### src/rtl/seq_signed_subtractor_pkg.sv
// Shared types and helpers for the sequential signed subtractor.
// Latency: none (package only).
// Backpressure: not applicable.
package seq_sub_pkg;

  // Controller states: waiting for operands, stepping digits, holding a result.
  typedef enum logic [1:0] {
    IDLE = 2'd0,
    RUN  = 2'd1,
    DONE = 2'd2
  } state_t;

  // Digit counter width; at least one bit even when there is a single digit step.
  function automatic int cnt_width(input int width, input int digit);
    int n;
    n = width / digit;
    return (n <= 1) ? 1 : $clog2(n);
  endfunction

endpackage

### src/rtl/seq_signed_subtractor_if.sv
// Operand/result handshake bundle for the sequential signed subtractor.
// Latency: none (wiring only).
// Backpressure: valid/ready on both the operand side and the result side.
interface seq_signed_subtractor_if #(
  parameter int WIDTH = 16
);
  logic             in_valid;
  logic             in_ready;
  logic [WIDTH-1:0] a;
  logic [WIDTH-1:0] b;
  logic             bin;
  logic             out_valid;
  logic             out_ready;
  logic [WIDTH-1:0] diff;
  logic             bout;
  logic             ovf;
  logic             busy;

  // Producer of operands and consumer of results.
  modport master (
    output in_valid, a, b, bin, out_ready,
    input  in_ready, out_valid, diff, bout, ovf, busy
  );

  // The subtractor itself.
  modport slave (
    input  in_valid, a, b, bin, out_ready,
    output in_ready, out_valid, diff, bout, ovf, busy
  );
endinterface

### src/rtl/seq_signed_subtractor_digit.sv
// Combinational DIGIT-bit ripple subtractor: diff = a - b - bin.
// Latency: zero cycles (pure combinational).
// Backpressure: none; the caller decides when the result is used.
module digit_subtractor #(
  parameter int DIGIT = 4
) (
  input  logic [DIGIT-1:0] a,
  input  logic [DIGIT-1:0] b,
  input  logic             bin,
  output logic [DIGIT-1:0] diff,
  output logic             bout,
  output logic             bmsb_in
);

  logic [DIGIT:0] brw;

  // Per-bit full-subtract ripple; brw[i] is the borrow into bit i.
  always_comb begin
    brw    = '0;
    diff   = '0;
    brw[0] = bin;
    for (int i = 0; i < DIGIT; i++) begin
      diff[i]  = a[i] ^ b[i] ^ brw[i];
      brw[i+1] = (~a[i] & b[i]) | (~(a[i] ^ b[i]) & brw[i]);
    end
  end

  assign bout    = brw[DIGIT];
  assign bmsb_in = brw[DIGIT-1];

endmodule

### src/rtl/seq_signed_subtractor.sv
// Digit-serial signed subtractor: diff = a - b - bin, DIGIT bits per cycle, LSB digit first.
// Latency: WIDTH/DIGIT cycles from operand accept to out_valid; one result per N+2 cycles.
// Backpressure: in_ready only in IDLE; out_valid holds the result until out_ready.
module seq_signed_subtractor
  import seq_sub_pkg::*;
#(
  parameter int WIDTH = 16,
  parameter int DIGIT = 4
) (
  input  logic                   clk,
  input  logic                   rst_n,
  seq_signed_subtractor_if.slave bus
);

  localparam int N  = WIDTH / DIGIT;
  localparam int CW = cnt_width(WIDTH, DIGIT);

  // Reject geometries where the digits do not tile the operand exactly.
  if ((WIDTH % DIGIT) != 0) begin : g_bad_geometry
    $error("seq_signed_subtractor: WIDTH (%0d) must be a multiple of DIGIT (%0d)", WIDTH, DIGIT);
  end

  state_t           state;
  state_t           state_nxt;
  logic [WIDTH-1:0] a_sh;
  logic [WIDTH-1:0] b_sh;
  logic [WIDTH-1:0] diff_sh;
  logic [WIDTH-1:0] a_shift;
  logic [WIDTH-1:0] b_shift;
  logic [WIDTH-1:0] diff_shift;
  logic             brw;
  logic [CW-1:0]    cnt;
  logic             bout_q;
  logic             ovf_q;
  logic [DIGIT-1:0] dig_diff;
  logic             dig_bout;
  logic             dig_bmsb;
  logic             last;

  assign last = (cnt == CW'(N - 1));

  // One digit of the borrow chain per cycle keeps the critical path to DIGIT bits.
  digit_subtractor #(
    .DIGIT (DIGIT)
  ) u_digit (
    .a       (a_sh[DIGIT-1:0]),
    .b       (b_sh[DIGIT-1:0]),
    .bin     (brw),
    .diff    (dig_diff),
    .bout    (dig_bout),
    .bmsb_in (dig_bmsb)
  );

  // Operands shift down a digit per step; results enter from the top so they end LSB-aligned.
  if (DIGIT == WIDTH) begin : g_single_digit
    assign a_shift    = '0;
    assign b_shift    = '0;
    assign diff_shift = dig_diff;
  end else begin : g_multi_digit
    assign a_shift    = {{DIGIT{1'b0}}, a_sh[WIDTH-1:DIGIT]};
    assign b_shift    = {{DIGIT{1'b0}}, b_sh[WIDTH-1:DIGIT]};
    assign diff_shift = {dig_diff, diff_sh[WIDTH-1:DIGIT]};
  end

  // State register.
  always_ff @(posedge clk or negedge rst_n) begin
    if (!rst_n) begin
      state <= IDLE;
    end else begin
      state <= state_nxt;
    end
  end

  // Next-state logic: accept in IDLE, step N digits, hold until the result is taken.
  always_comb begin
    state_nxt = state;
    unique case (state)
      IDLE:    if (bus.in_valid)  state_nxt = RUN;
      RUN:     if (last)          state_nxt = DONE;
      DONE:    if (bus.out_ready) state_nxt = IDLE;
      default: state_nxt = IDLE;
    endcase
  end

  // Datapath: load operands on accept, then one digit per RUN cycle; flags captured on the last digit.
  always_ff @(posedge clk or negedge rst_n) begin
    if (!rst_n) begin
      a_sh    <= '0;
      b_sh    <= '0;
      diff_sh <= '0;
      brw     <= 1'b0;
      cnt     <= '0;
      bout_q  <= 1'b0;
      ovf_q   <= 1'b0;
    end else begin
      if (state == IDLE && bus.in_valid) begin
        a_sh <= bus.a;
        b_sh <= bus.b;
        brw  <= bus.bin;
        cnt  <= '0;
      end else if (state == RUN) begin
        a_sh    <= a_shift;
        b_sh    <= b_shift;
        diff_sh <= diff_shift;
        brw     <= dig_bout;
        if (last) begin
          bout_q <= dig_bout;
          ovf_q  <= dig_bout ^ dig_bmsb;
        end else begin
          cnt <= cnt + CW'(1);
        end
      end
    end
  end

  assign bus.in_ready  = (state == IDLE);
  assign bus.out_valid = (state == DONE);
  assign bus.busy      = (state != IDLE);
  assign bus.diff      = diff_sh;
  assign bus.bout      = bout_q;
  assign bus.ovf       = ovf_q;

endmodule

### src/flat_wrapper.sv
// flat-port wrapper written by rule: the top's interface ports become plain ports
module seq_signed_subtractor_flat import seq_sub_pkg::*;
#(
  parameter int WIDTH = 16,
  parameter int DIGIT = 4
)
  (clk, rst_n, bus_in_valid, bus_a, bus_b, bus_bin, bus_out_ready, bus_in_ready, bus_out_valid, bus_diff, bus_bout, bus_ovf, bus_busy);
  seq_signed_subtractor_if #(.WIDTH(WIDTH)) bus_i ();
  input  logic clk;
  input  logic rst_n;
  input wire logic [$bits(bus_i.in_valid)-1:0] bus_in_valid;
  input wire logic [$bits(bus_i.a)-1:0] bus_a;
  input wire logic [$bits(bus_i.b)-1:0] bus_b;
  input wire logic [$bits(bus_i.bin)-1:0] bus_bin;
  input wire logic [$bits(bus_i.out_ready)-1:0] bus_out_ready;
  output wire logic [$bits(bus_i.in_ready)-1:0] bus_in_ready;
  output wire logic [$bits(bus_i.out_valid)-1:0] bus_out_valid;
  output wire logic [$bits(bus_i.diff)-1:0] bus_diff;
  output wire logic [$bits(bus_i.bout)-1:0] bus_bout;
  output wire logic [$bits(bus_i.ovf)-1:0] bus_ovf;
  output wire logic [$bits(bus_i.busy)-1:0] bus_busy;
  assign bus_i.in_valid = bus_in_valid;
  assign bus_i.a = bus_a;
  assign bus_i.b = bus_b;
  assign bus_i.bin = bus_bin;
  assign bus_i.out_ready = bus_out_ready;
  assign bus_in_ready = bus_i.in_ready;
  assign bus_out_valid = bus_i.out_valid;
  assign bus_diff = bus_i.diff;
  assign bus_bout = bus_i.bout;
  assign bus_ovf = bus_i.ovf;
  assign bus_busy = bus_i.busy;
  seq_signed_subtractor #(.WIDTH(WIDTH), .DIGIT(DIGIT)) u_core (.clk(clk), .rst_n(rst_n), .bus(bus_i));
endmodule
### config.mk
export PLATFORM = ihp-sg13g2
export DESIGN_NAME = seq_signed_subtractor_flat
export DESIGN_NICKNAME = d
export VERILOG_FILES = /design/src/rtl/seq_signed_subtractor_pkg.sv /design/src/rtl/seq_signed_subtractor_if.sv /design/src/rtl/seq_signed_subtractor_digit.sv /design/src/rtl/seq_signed_subtractor.sv /design/src/flat_wrapper.sv
export SDC_FILE = /design/constraint.sdc
export NUM_CORES = 1
export LEC_CHECK = 0
export BUFFER_PORTS_ARGS = -buffer_cell sg13g2_buf_2
export CAP_MARGIN = 20
export CORE_MARGIN = 20
export CORE_UTILIZATION = 49
export DETAILED_ROUTE_END_ITERATION = 16
export PLACE_DENSITY = 0.78
export SETUP_SLACK_MARGIN = 0.05
export SLEW_MARGIN = 10
export SYNTH_ARGS = -nofsm -noshare
export SYNTH_HDL_FRONTEND = slang
export SYNTH_SLANG_ARGS = --single-unit
### constraint.sdc
create_clock -name clk -period 1 [get_ports clk]
set_input_delay 0.15 -clock clk [delete_from_list [all_inputs] [get_ports clk]]
set_output_delay 0.15 -clock clk [all_outputs]
set_load 0.01 [all_outputs]
==> results of run 1 <==
## registers in the layout, indices dropped and copies added, names as in the netlist
| register | cells |
|---|---|
| u_core.a_sh | 16 |
| u_core.b_sh | 16 |
| u_core.bus.diff | 16 |
| u_core.cnt | 2 |
| u_core.state | 2 |
| u_core.brw | 1 |
| u_core.bus.bout | 1 |
| u_core.bus.ovf | 1 |
## timing repair
action,4_1_cts,5_1_grt
setup buffers,10,5
endpoints found under the setup margin,12,39
resized for setup,4,49
pin swaps,4,12
hold buffers,0,0
## area by class of cell
class | count | share of cell area [%]
Clock buffer | 9 | 2.30
Clock inverter | 1 | 0.0959
Inverter | 8 | 0.767
Multi-Input combinational cell | 169 | 30.7
Sequential cell | 55 | 47.6
Timing Repair Buffer | 109 | 18.6
## where the power goes
part           switching [mW]  total [mW]  internal (mW)
clock network           0.429       0.764          0.335
logic                    1.77        3.70           1.93
registers               0.443        4.98           4.53
total                    2.64        9.44           6.80
## layer usage
metal / up-vias / wire length [um] / part of all wire (%) / GRT usage, %
Metal1: 1094 / - / - / -
Metal3: 36 / 3830 / 45 / 10.5
Metal5: - / 0 / 0 / 0
Metal4: 0 / 235 / 2.8 / 0.208
Metal2: 858 / 4440 / 52 / 15.7
## kinds of logic (layout without fill, tap and decap cells)
logic type	after synthesis	after routing	synth area share, %
simple gates	103	103	17.9
flops	55	55	59.9
compound gates	46	46	10.6
buf+inv	22	127	3.87
mux	15	15	6.05
xor+xnor	5	5	1.61
## worst min-delay path, stage by stage
cell	delay [ps]
buf_2	60
nand2_1	30
o21ai_1	40
## cell usage after synthesis, types with 4 or more instances
library cell | number | share of area (%)
nand2b_1 | 7 | 1.4
buf_2 | 8 | 1.6
a22oi_1 | 26 | 6.3
mux2_1 | 15 | 6.1
buf_1 | 4 | 0.65
inv_1 | 8 | 0.97
o21ai_1 | 12 | 2.4
nand2_1 | 72 | 12
dfrbpq_1 | 55 | 60
a21oi_1 | 5 | 1.0
nor3_1 | 6 | 1.2
nor2_1 | 6 | 0.97
xnor2_1 | 4 | 1.3
## stage by stage
step	setup slack (ps)	hold WS, ps	cell area [um2]
2_1_floorplan	68.9	234	4500
3_3_place_gp	34.1	275	5240
3_5_place_dp	-30.9	280	5240
4_1_cts	28.6	64.3	5460
5_1_grt	-43.0	56.6	5680
6_report	7.43	74.8	5680
## path summary, 6_finish.rpt
check | depth (start not counted) | end
min in group asynchronous | 1 | u_core.a_sh[14]
max | 6 | u_core.bus.ovf
max reg2reg | 6 | u_core.bus.ovf
min reg2reg | 2 | u_core.b_sh[4]
max in group asynchronous | 3 | u_core.b_sh[5]
min | 3 | u_core.b_sh[14]
==> out/metrics.cfg, run 1 <==
[status]
status=finished clean

[floorplan]
core.rowCount=24
initial_core_util_pct=51.9
dieHeight_um=136
dieArea_um2=18400
taps=0
die_w_um=136
coreArea_um2=8670
io_pins=58

[clock_tree]
clk_root_buffer_cell=buf_4
cts_sinks=55
cts.reportedPaths.clkPinSlew_ps=50
insertion_delay_ps=230
htreeDepth=3
numCtsBuffers=9
clockBufferDepth=2
cts_tree=built

[yosys]
syn-cell-area_um2=4500
yosys_warnings=1
syn_avg_cell_area_um2=18.3
syn-num-nets=283
synth_seq_area_share_pct=59.9
ys_ff_latch=55
synthCells=246
yosysUniqueCellTypes=25
synthFlopType=dfrbpq_1

[pwr]
finalPower_mw=9.44
ir_drop_mv=18.1
p_per_area_nw_per_um2=1660
leakagePower_nw=228

[min_path]
hp-start=bus_b[14]
hold_path_class=in -> reg

[setup_path]
reg2reg_from=u_core.brw
crit_required_ps=1120
end_kind=flip-flop
arrival_ps=1110
crit_family=compound AO/OA/AOI/OAI gates
startpoint_type=flip-flop
rrSetupSlack_ps=7
critical_path_class=reg -> reg
worst-path-max-fanout=4
cp_slowest_cell=dfrbpq_2
critPathMaxStageDelay_ps=200
cp_num_buf_inv=1
crit_start=u_core.brw
crit_path_cell_trace=or2_1 > a221oi_1 > o21ai_1 > buf_1 > nand2b_1 > nand3_1

[route]
routed_wl_um=8510
num_vias=1988
ant_nets=0
viasPerCell=5.66
firstDrtPassIters=4
wl_per_cell_um=24.2
drt_iter0_markers=88
route.detailed.drc=0

[sta]
fmax_mhz=1010
finalCritPeriodShare_pct=99.3
worst_slew_pin_slew_ps=227
tns_ps=0
slew_headroom_pct=90.9
rsz0062_at_grt=yes
drv_fanout=0
finClkSkew_ps=7.50
min_period_ps=993
final_hold_viol_count=0
finalSetupViolCount=0
finalMaxSlewViolations=0

[grt]
antenna_found_initial=0
grt_first_pass_wirelength_um=13100
grtUsageTotal_pct=6.46
grt_overflow=0
grt_max_degree=9
grt_pass1_vias=2114

[layout]
final_nets=389
stdcell_count=351
layout-drive-gt1-share_pct=38.2
final_common_cell=buf_2
fill_cells=418
multiInputGateArea_um2=1740
syn2layout_area_growth_pct=26.2
antennaDiodeCount=0
finish.utilization_pct=65.5
regArea_um2=2700
final_cell_mix=buf_2, dfrbpq_1, nand2_1

[placed_design]
dpl.hpwl_um=6570
buffer_ports.inserted=57
gp_congestion=0.523
place_inst=326

[run]
maxCapViolCount=0

(Power assumes the default switching activity.)
==> run 2: changes to the inputs <==
--- a/config.mk
+++ b/config.mk
@@ -11,6 +11,7 @@
 export CORE_UTILIZATION = 49
 export DETAILED_ROUTE_END_ITERATION = 16
 export PLACE_DENSITY = 0.78
+export RECOVER_POWER = 50
 export SETUP_SLACK_MARGIN = 0.05
 export SLEW_MARGIN = 10
 export SYNTH_ARGS = -nofsm -noshare
==> out/metrics.cfg, run 2 (same netlist as run 1, synthesis figures left out) <==
[status]
status=finished clean  ; unchanged

[setup_path]
critPathMaxStageDelay_ps=200  ; about the same
arrival_ps=1120  ; was 1110 ps
r2r_end=u_core.bus.ovf  ; unchanged
crit_family=compound AO/OA/AOI/OAI gates  ; unchanged
worst-path-max-fanout=4  ; unchanged
rrSetupSlack_ps=1  ; was 7 ps
critical_path_class=reg -> reg  ; unchanged
cp_slowest_cell=dfrbpq_2  ; unchanged
crit_required_ps=1120  ; about the same
reg2reg_from=u_core.brw  ; unchanged
cp_num_buf_inv=1  ; unchanged
startpoint_type=flip-flop  ; unchanged
crit_path_cell_trace=or2_1 > a221oi_1 > o21ai_1 > buf_1 > nand2b_1 > nand3_1  ; unchanged
ff2ff_path_depth=6  ; unchanged
end_kind=flip-flop  ; unchanged

[sta]
slew_headroom_pct=91.0  ; was 90.9%
min_period_ps=999  ; was 993 ps
final_hold_viol_count=0  ; unchanged
finalSetupViolCount=0  ; unchanged
finalCritPeriodShare_pct=99.9  ; was 99.3%
tns_ps=0  ; unchanged
fmax_mhz=1000  ; was 1010 MHz
layout_setup_ws_ps=1.31  ; was 7.43 ps
finalMaxSlewViolations=0  ; unchanged
hold_slack_ps=74.7  ; was 74.8 ps
worst_slew_pin_slew_ps=226  ; was 227 ps
rsz0062_at_grt=yes  ; unchanged
finClkSkew_ps=6.91  ; was 7.50 ps
drv_fanout=0  ; unchanged

[floorplan]
die_w_um=136  ; unchanged
io_pins=58  ; unchanged
dieHeight_um=136  ; unchanged
core.rowCount=24  ; unchanged
initial_core_util_pct=51.9  ; unchanged
coreArea_um2=8670  ; unchanged
taps=0  ; unchanged
dieArea_um2=18400  ; unchanged

[placed_design]
gp_congestion=0.523  ; unchanged
placed_area_um2=5240  ; unchanged
dpl.hpwl_um=6570  ; unchanged
buffer_ports.inserted=57  ; unchanged
post-place-ws_ps=-30.9  ; unchanged
place_inst=326  ; unchanged

[grt]
antenna_found_initial=0  ; unchanged
grtUsageTotal_pct=6.46  ; unchanged
grt_first_pass_wirelength_um=13100  ; unchanged
grt_overflow=0  ; unchanged
grt_pass1_vias=2114  ; unchanged
grt_max_degree=9  ; unchanged

[run]
maxCapViolCount=0  ; unchanged

[min_path]
hp-start=bus_b[14]  ; unchanged
hold_path_depth=3  ; unchanged
hold_path_class=in -> reg  ; unchanged
holdPathEnd=u_core.b_sh[14]  ; unchanged

[layout]
layout-drive-gt1-share_pct=34.2  ; was 38.2%
antennaDiodeCount=0  ; unchanged
final_nets=389  ; unchanged
final_common_cell=buf_2  ; unchanged
stdcell_count=351  ; unchanged
syn2layout_area_growth_pct=25.3  ; was 26.2%
fill_cells=426  ; was 418
finish.utilization_pct=65.0  ; was 65.5%
final_cell_mix=buf_2, dfrbpq_1, nand2_1  ; unchanged
finalInstanceArea_um2=5640  ; was 5680 um2

[route]
wl_metal4_um=241  ; was 235 um
firstDrtPassIters=4  ; unchanged
routed_wl_um=8500  ; was 8510 um
wl_per_cell_um=24.2  ; about the same
route.detailed.drc=0  ; unchanged
drt_iter0_markers=96  ; was 88
num_vias=2018  ; was 1988
wl_metal2_um=4420  ; was 4440 um
ant_nets=0  ; unchanged
viasPerCell=5.75  ; was 5.66
dr_wl_metal3_um=3840  ; was 3830 um

[clock_tree]
clockBufferDepth=2  ; unchanged
clk_root_buffer_cell=buf_4  ; unchanged
cts.reportedPaths.clkPinSlew_ps=50  ; about the same
cts_sinks=55  ; unchanged
insertion_delay_ps=230  ; about the same
cts_hold_buf=0  ; unchanged
cts_tree=built  ; unchanged
numCtsBuffers=9  ; unchanged
htreeDepth=3  ; unchanged

[pwr]
p_per_area_nw_per_um2=1670  ; was 1660 nW/um2
ir_drop_mv=19.7  ; was 18.1 mV
finalPower_mw=9.40  ; was 9.44 mW
leakagePower_nw=227  ; was 228 nW

-- run 2: worst max-delay path by stage --
stage               slack, ps       startpoint                   to  cells past startpoint
floorplan                  70   u_core.b_sh[0]  u_core.bus.diff[15]                      5
global placement           30  u_core.state[1]  u_core.bus.diff[15]                      5
detailed placement        -30   u_core.b_sh[0]       u_core.bus.ovf                      6
CTS                        30       u_core.brw       u_core.bus.ovf                      6
global route              -40       u_core.brw      u_core.bus.bout                      6
finish                      1       u_core.brw       u_core.bus.ovf                      6
-- run 2: power breakdown --
part	total, mW	switching (mW)	internal [mW]
registers	4.97	0.439	4.53
logic	3.67	1.77	1.89
clock network	0.764	0.429	0.335
total	9.40	2.64	6.76
-- run 2: worst min-delay path: cells and delay by family --
family	cells	cell delay (ps)
AND/OR/NAND/NOR	1	30
AO/OA/AOI/OAI	1	40
buffers and inverters	1	60
-- run 2: layer usage --
metal / up-vias / track usage, % / share of wire [%]
Metal5: - / 0 / 0
Metal4: 0 / 0.208 / 2.8
Metal3: 46 / 10.5 / 45
Metal2: 878 / 15.7 / 52
Metal1: 1094 / - / -
-- run 2: timing repair --
action,in CTS,in global routing
endpoints found under the setup margin,12,39
setup buffers,10,5
pin swaps,4,12
gates resized for setup,4,49
-- run 2: cell type report --
class	instances	area [um2]	share of cell area, %
Multi-Input combinational cell	169	1740	30.9
Sequential cell	55	2700	47.9
Inverter	8	43.5	0.773
Clock buffer	9	131	2.32
Timing Repair Buffer	109	1010	18.0
Clock inverter	1	5.44	0.0966
==> run 3: changes to the inputs <==
==> constraint.sdc (replaced) <==
create_clock -name clk -period 1 [get_ports clk]
set_input_delay 0.05 -clock clk [delete_from_list [all_inputs] [get_ports clk]]
set_output_delay 0.05 -clock clk [all_outputs]
set_load 0.01 [all_outputs]
==> out/metrics.cfg, run 3 (same netlist as run 1, synthesis figures left out) <==
[route]
route.detailed.drc=0  ; unchanged
ant_nets=0  ; unchanged
routed_wl_um=9300  ; was 8500 um
firstDrtPassIters=4  ; unchanged
num_vias=2172  ; was 2018
wl_per_cell_um=24.7  ; was 24.2 um
viasPerCell=5.78  ; was 5.75
drt_iter0_markers=101  ; was 96

[layout]
final_nets=414  ; was 389
antennaDiodeCount=0  ; unchanged
regArea_um2=2700  ; unchanged
fill_cells=380  ; was 426
final_cell_mix=buf_2, dfrbpq_1, nand2_1  ; unchanged
final_common_cell=buf_2  ; unchanged
multiInputGateArea_um2=1740  ; unchanged
layout-drive-gt1-share_pct=33.0  ; was 34.2%
syn2layout_area_growth_pct=38.6  ; was 25.3%

[clock_tree]
cts.reportedPaths.clkPinSlew_ps=50  ; about the same
clockBufferDepth=2  ; unchanged
cts_sinks=55  ; unchanged
htreeDepth=3  ; unchanged
numCtsBuffers=9  ; unchanged
clk_root_buffer_cell=buf_4  ; unchanged
cts_tree=built  ; unchanged
insertion_delay_ps=240  ; was 230 ps

[sta]
fmax_mhz=959  ; was 1000 MHz
layout_setup_ws_ps=-43.3  ; was 1.31 ps
min_period_ps=1040  ; was 999 ps
worst_slew_pin_slew_ps=244  ; was 226 ps
finClkSkew_ps=5.94  ; was 6.91 ps
finalSetupViolCount=2  ; was 0
finalMaxSlewViolations=0  ; unchanged
rsz0062_at_grt=yes  ; unchanged
final_hold_viol_count=0  ; unchanged
drv_fanout=0  ; unchanged
finalCritPeriodShare_pct=104  ; was 99.9%
slew_headroom_pct=90.3  ; was 91.0%

[pwr]
leakagePower_nw=207  ; was 227 nW
ir_drop_mv=10.8  ; was 19.7 mV
finalPower_mw=10.0  ; was 9.40 mW
p_per_area_nw_per_um2=1610  ; was 1670 nW/um2

[placed_design]
post-place-ws_ps=-52.1  ; was -30.9 ps
dpl.hpwl_um=6410  ; was 6570 um
gp_congestion=0.516  ; was 0.523
buffer_ports.inserted=57  ; unchanged

[setup_path]
crit_required_ps=1120  ; about the same
reg2reg_from=u_core.brw  ; unchanged
arrival_ps=1170  ; was 1120 ps
critical_path_class=reg -> reg  ; unchanged
startpoint_type=flip-flop  ; unchanged
worst-path-max-fanout=4  ; unchanged
end_kind=flip-flop  ; unchanged
r2r_end=u_core.bus.diff[15]  ; was u_core.bus.ovf
rrSetupSlack_ps=-40  ; was 1 ps
ff2ff_path_depth=6  ; unchanged
crit_start=u_core.brw  ; unchanged

[min_path]
hold_path_depth=3  ; unchanged
hp-start=bus_a[4]  ; was bus_b[14]
hold_path_class=in -> reg  ; unchanged
holdPathEnd=u_core.a_sh[4]  ; was u_core.b_sh[14]

[floorplan]
taps=0  ; unchanged
dieArea_um2=18400  ; unchanged
initial_core_util_pct=51.9  ; unchanged
core.rowCount=24  ; unchanged
die_w_um=136  ; unchanged
dieHeight_um=136  ; unchanged
io_pins=58  ; unchanged
coreArea_um2=8670  ; unchanged

[grt]
grt-busiest-layer=Metal2  ; unchanged
grt_overflow=0  ; unchanged
metal3_usage_pct=10.3  ; was 10.5%
grtUsagemetal4_pct=0  ; was 0.208%
grt_first_pass_wirelength_um=13700  ; was 13100 um
grt_max_degree=9  ; unchanged
grtUsagemetal2_pct=17.9  ; was 15.7%
grtUsageTotal_pct=6.79  ; was 6.46%
grt_pass1_vias=2102  ; was 2114
antenna_found_initial=0  ; unchanged

[status]
violations=setup timing
status=finished with violations  ; was finished clean

[run]
maxCapViolCount=0  ; unchanged

## run 3: stage by stage
step / instance area, um2 / instances / TNS (ps) / hold slack [ps] / utilization (%)
floorplan: 4500 / 246 / 0 / 134 / -
global placement: 5230 / 323 / -7.84 / 209 / 60.3
detailed placement: 5230 / 323 / -116 / 213 / 60.3
CTS: 5810 / 362 / 0 / 0.107 / 67.1
global route: 6230 / 376 / -421 / -4.74 / 71.9
finish: 6230 / 376 / -57.2 / 7.72 / 71.9
## run 3: where the power goes
part,switching (mW),internal (mW)
Combinational,1.87,2.40
Clock,0.460,0.335
Sequential,0.454,4.53
Total,2.79,7.26
## run 3: how the worst max path moves through the flow
stage / endpoint / slack [ps] / depth (start not counted)
after floorplan: u_core.bus.diff[15] / 70 / 5
after global placement: u_core.bus.diff[15] / -8 / 5
after detailed placement: u_core.bus.diff[15] / -50 / 5
after CTS: u_core.bus.ovf / 40 / 6
after global routing: u_core.bus.diff[15] / -90 / 6
final: u_core.bus.diff[15] / -40 / 6
## run 3: layout make-up
cell class,count,area share (%)
inverters,8,0.699
multi-input cells,169,27.9
repair buffers,134,25.9
flip-flops and latches,55,43.3
clock inverters,1,0.0873
clock buffers,9,2.10
## run 3: worst max-delay path, stage by stage (launching register included)
cell      delay (ps)
dfrbpq_2         200
or2_1            120
a221oi_1         210
o21ai_1          130
buf_2            110
mux2_1           140
nand2_2           40
## run 3: timing repair
item                       in CTS  in global routing
setup buffers                   8                 13
pin swaps                       4                  9
hold endpoints to repair       21                  2
resized for setup              13                 51
hold buffers                   21                  2
setup endpoints to repair      37                 48
## run 3: metal layers
layer	share of wire [%]	wire length (um)
Metal5	0	0
Metal2	55	5110
Metal4	2.7	247
Metal3	42	3940
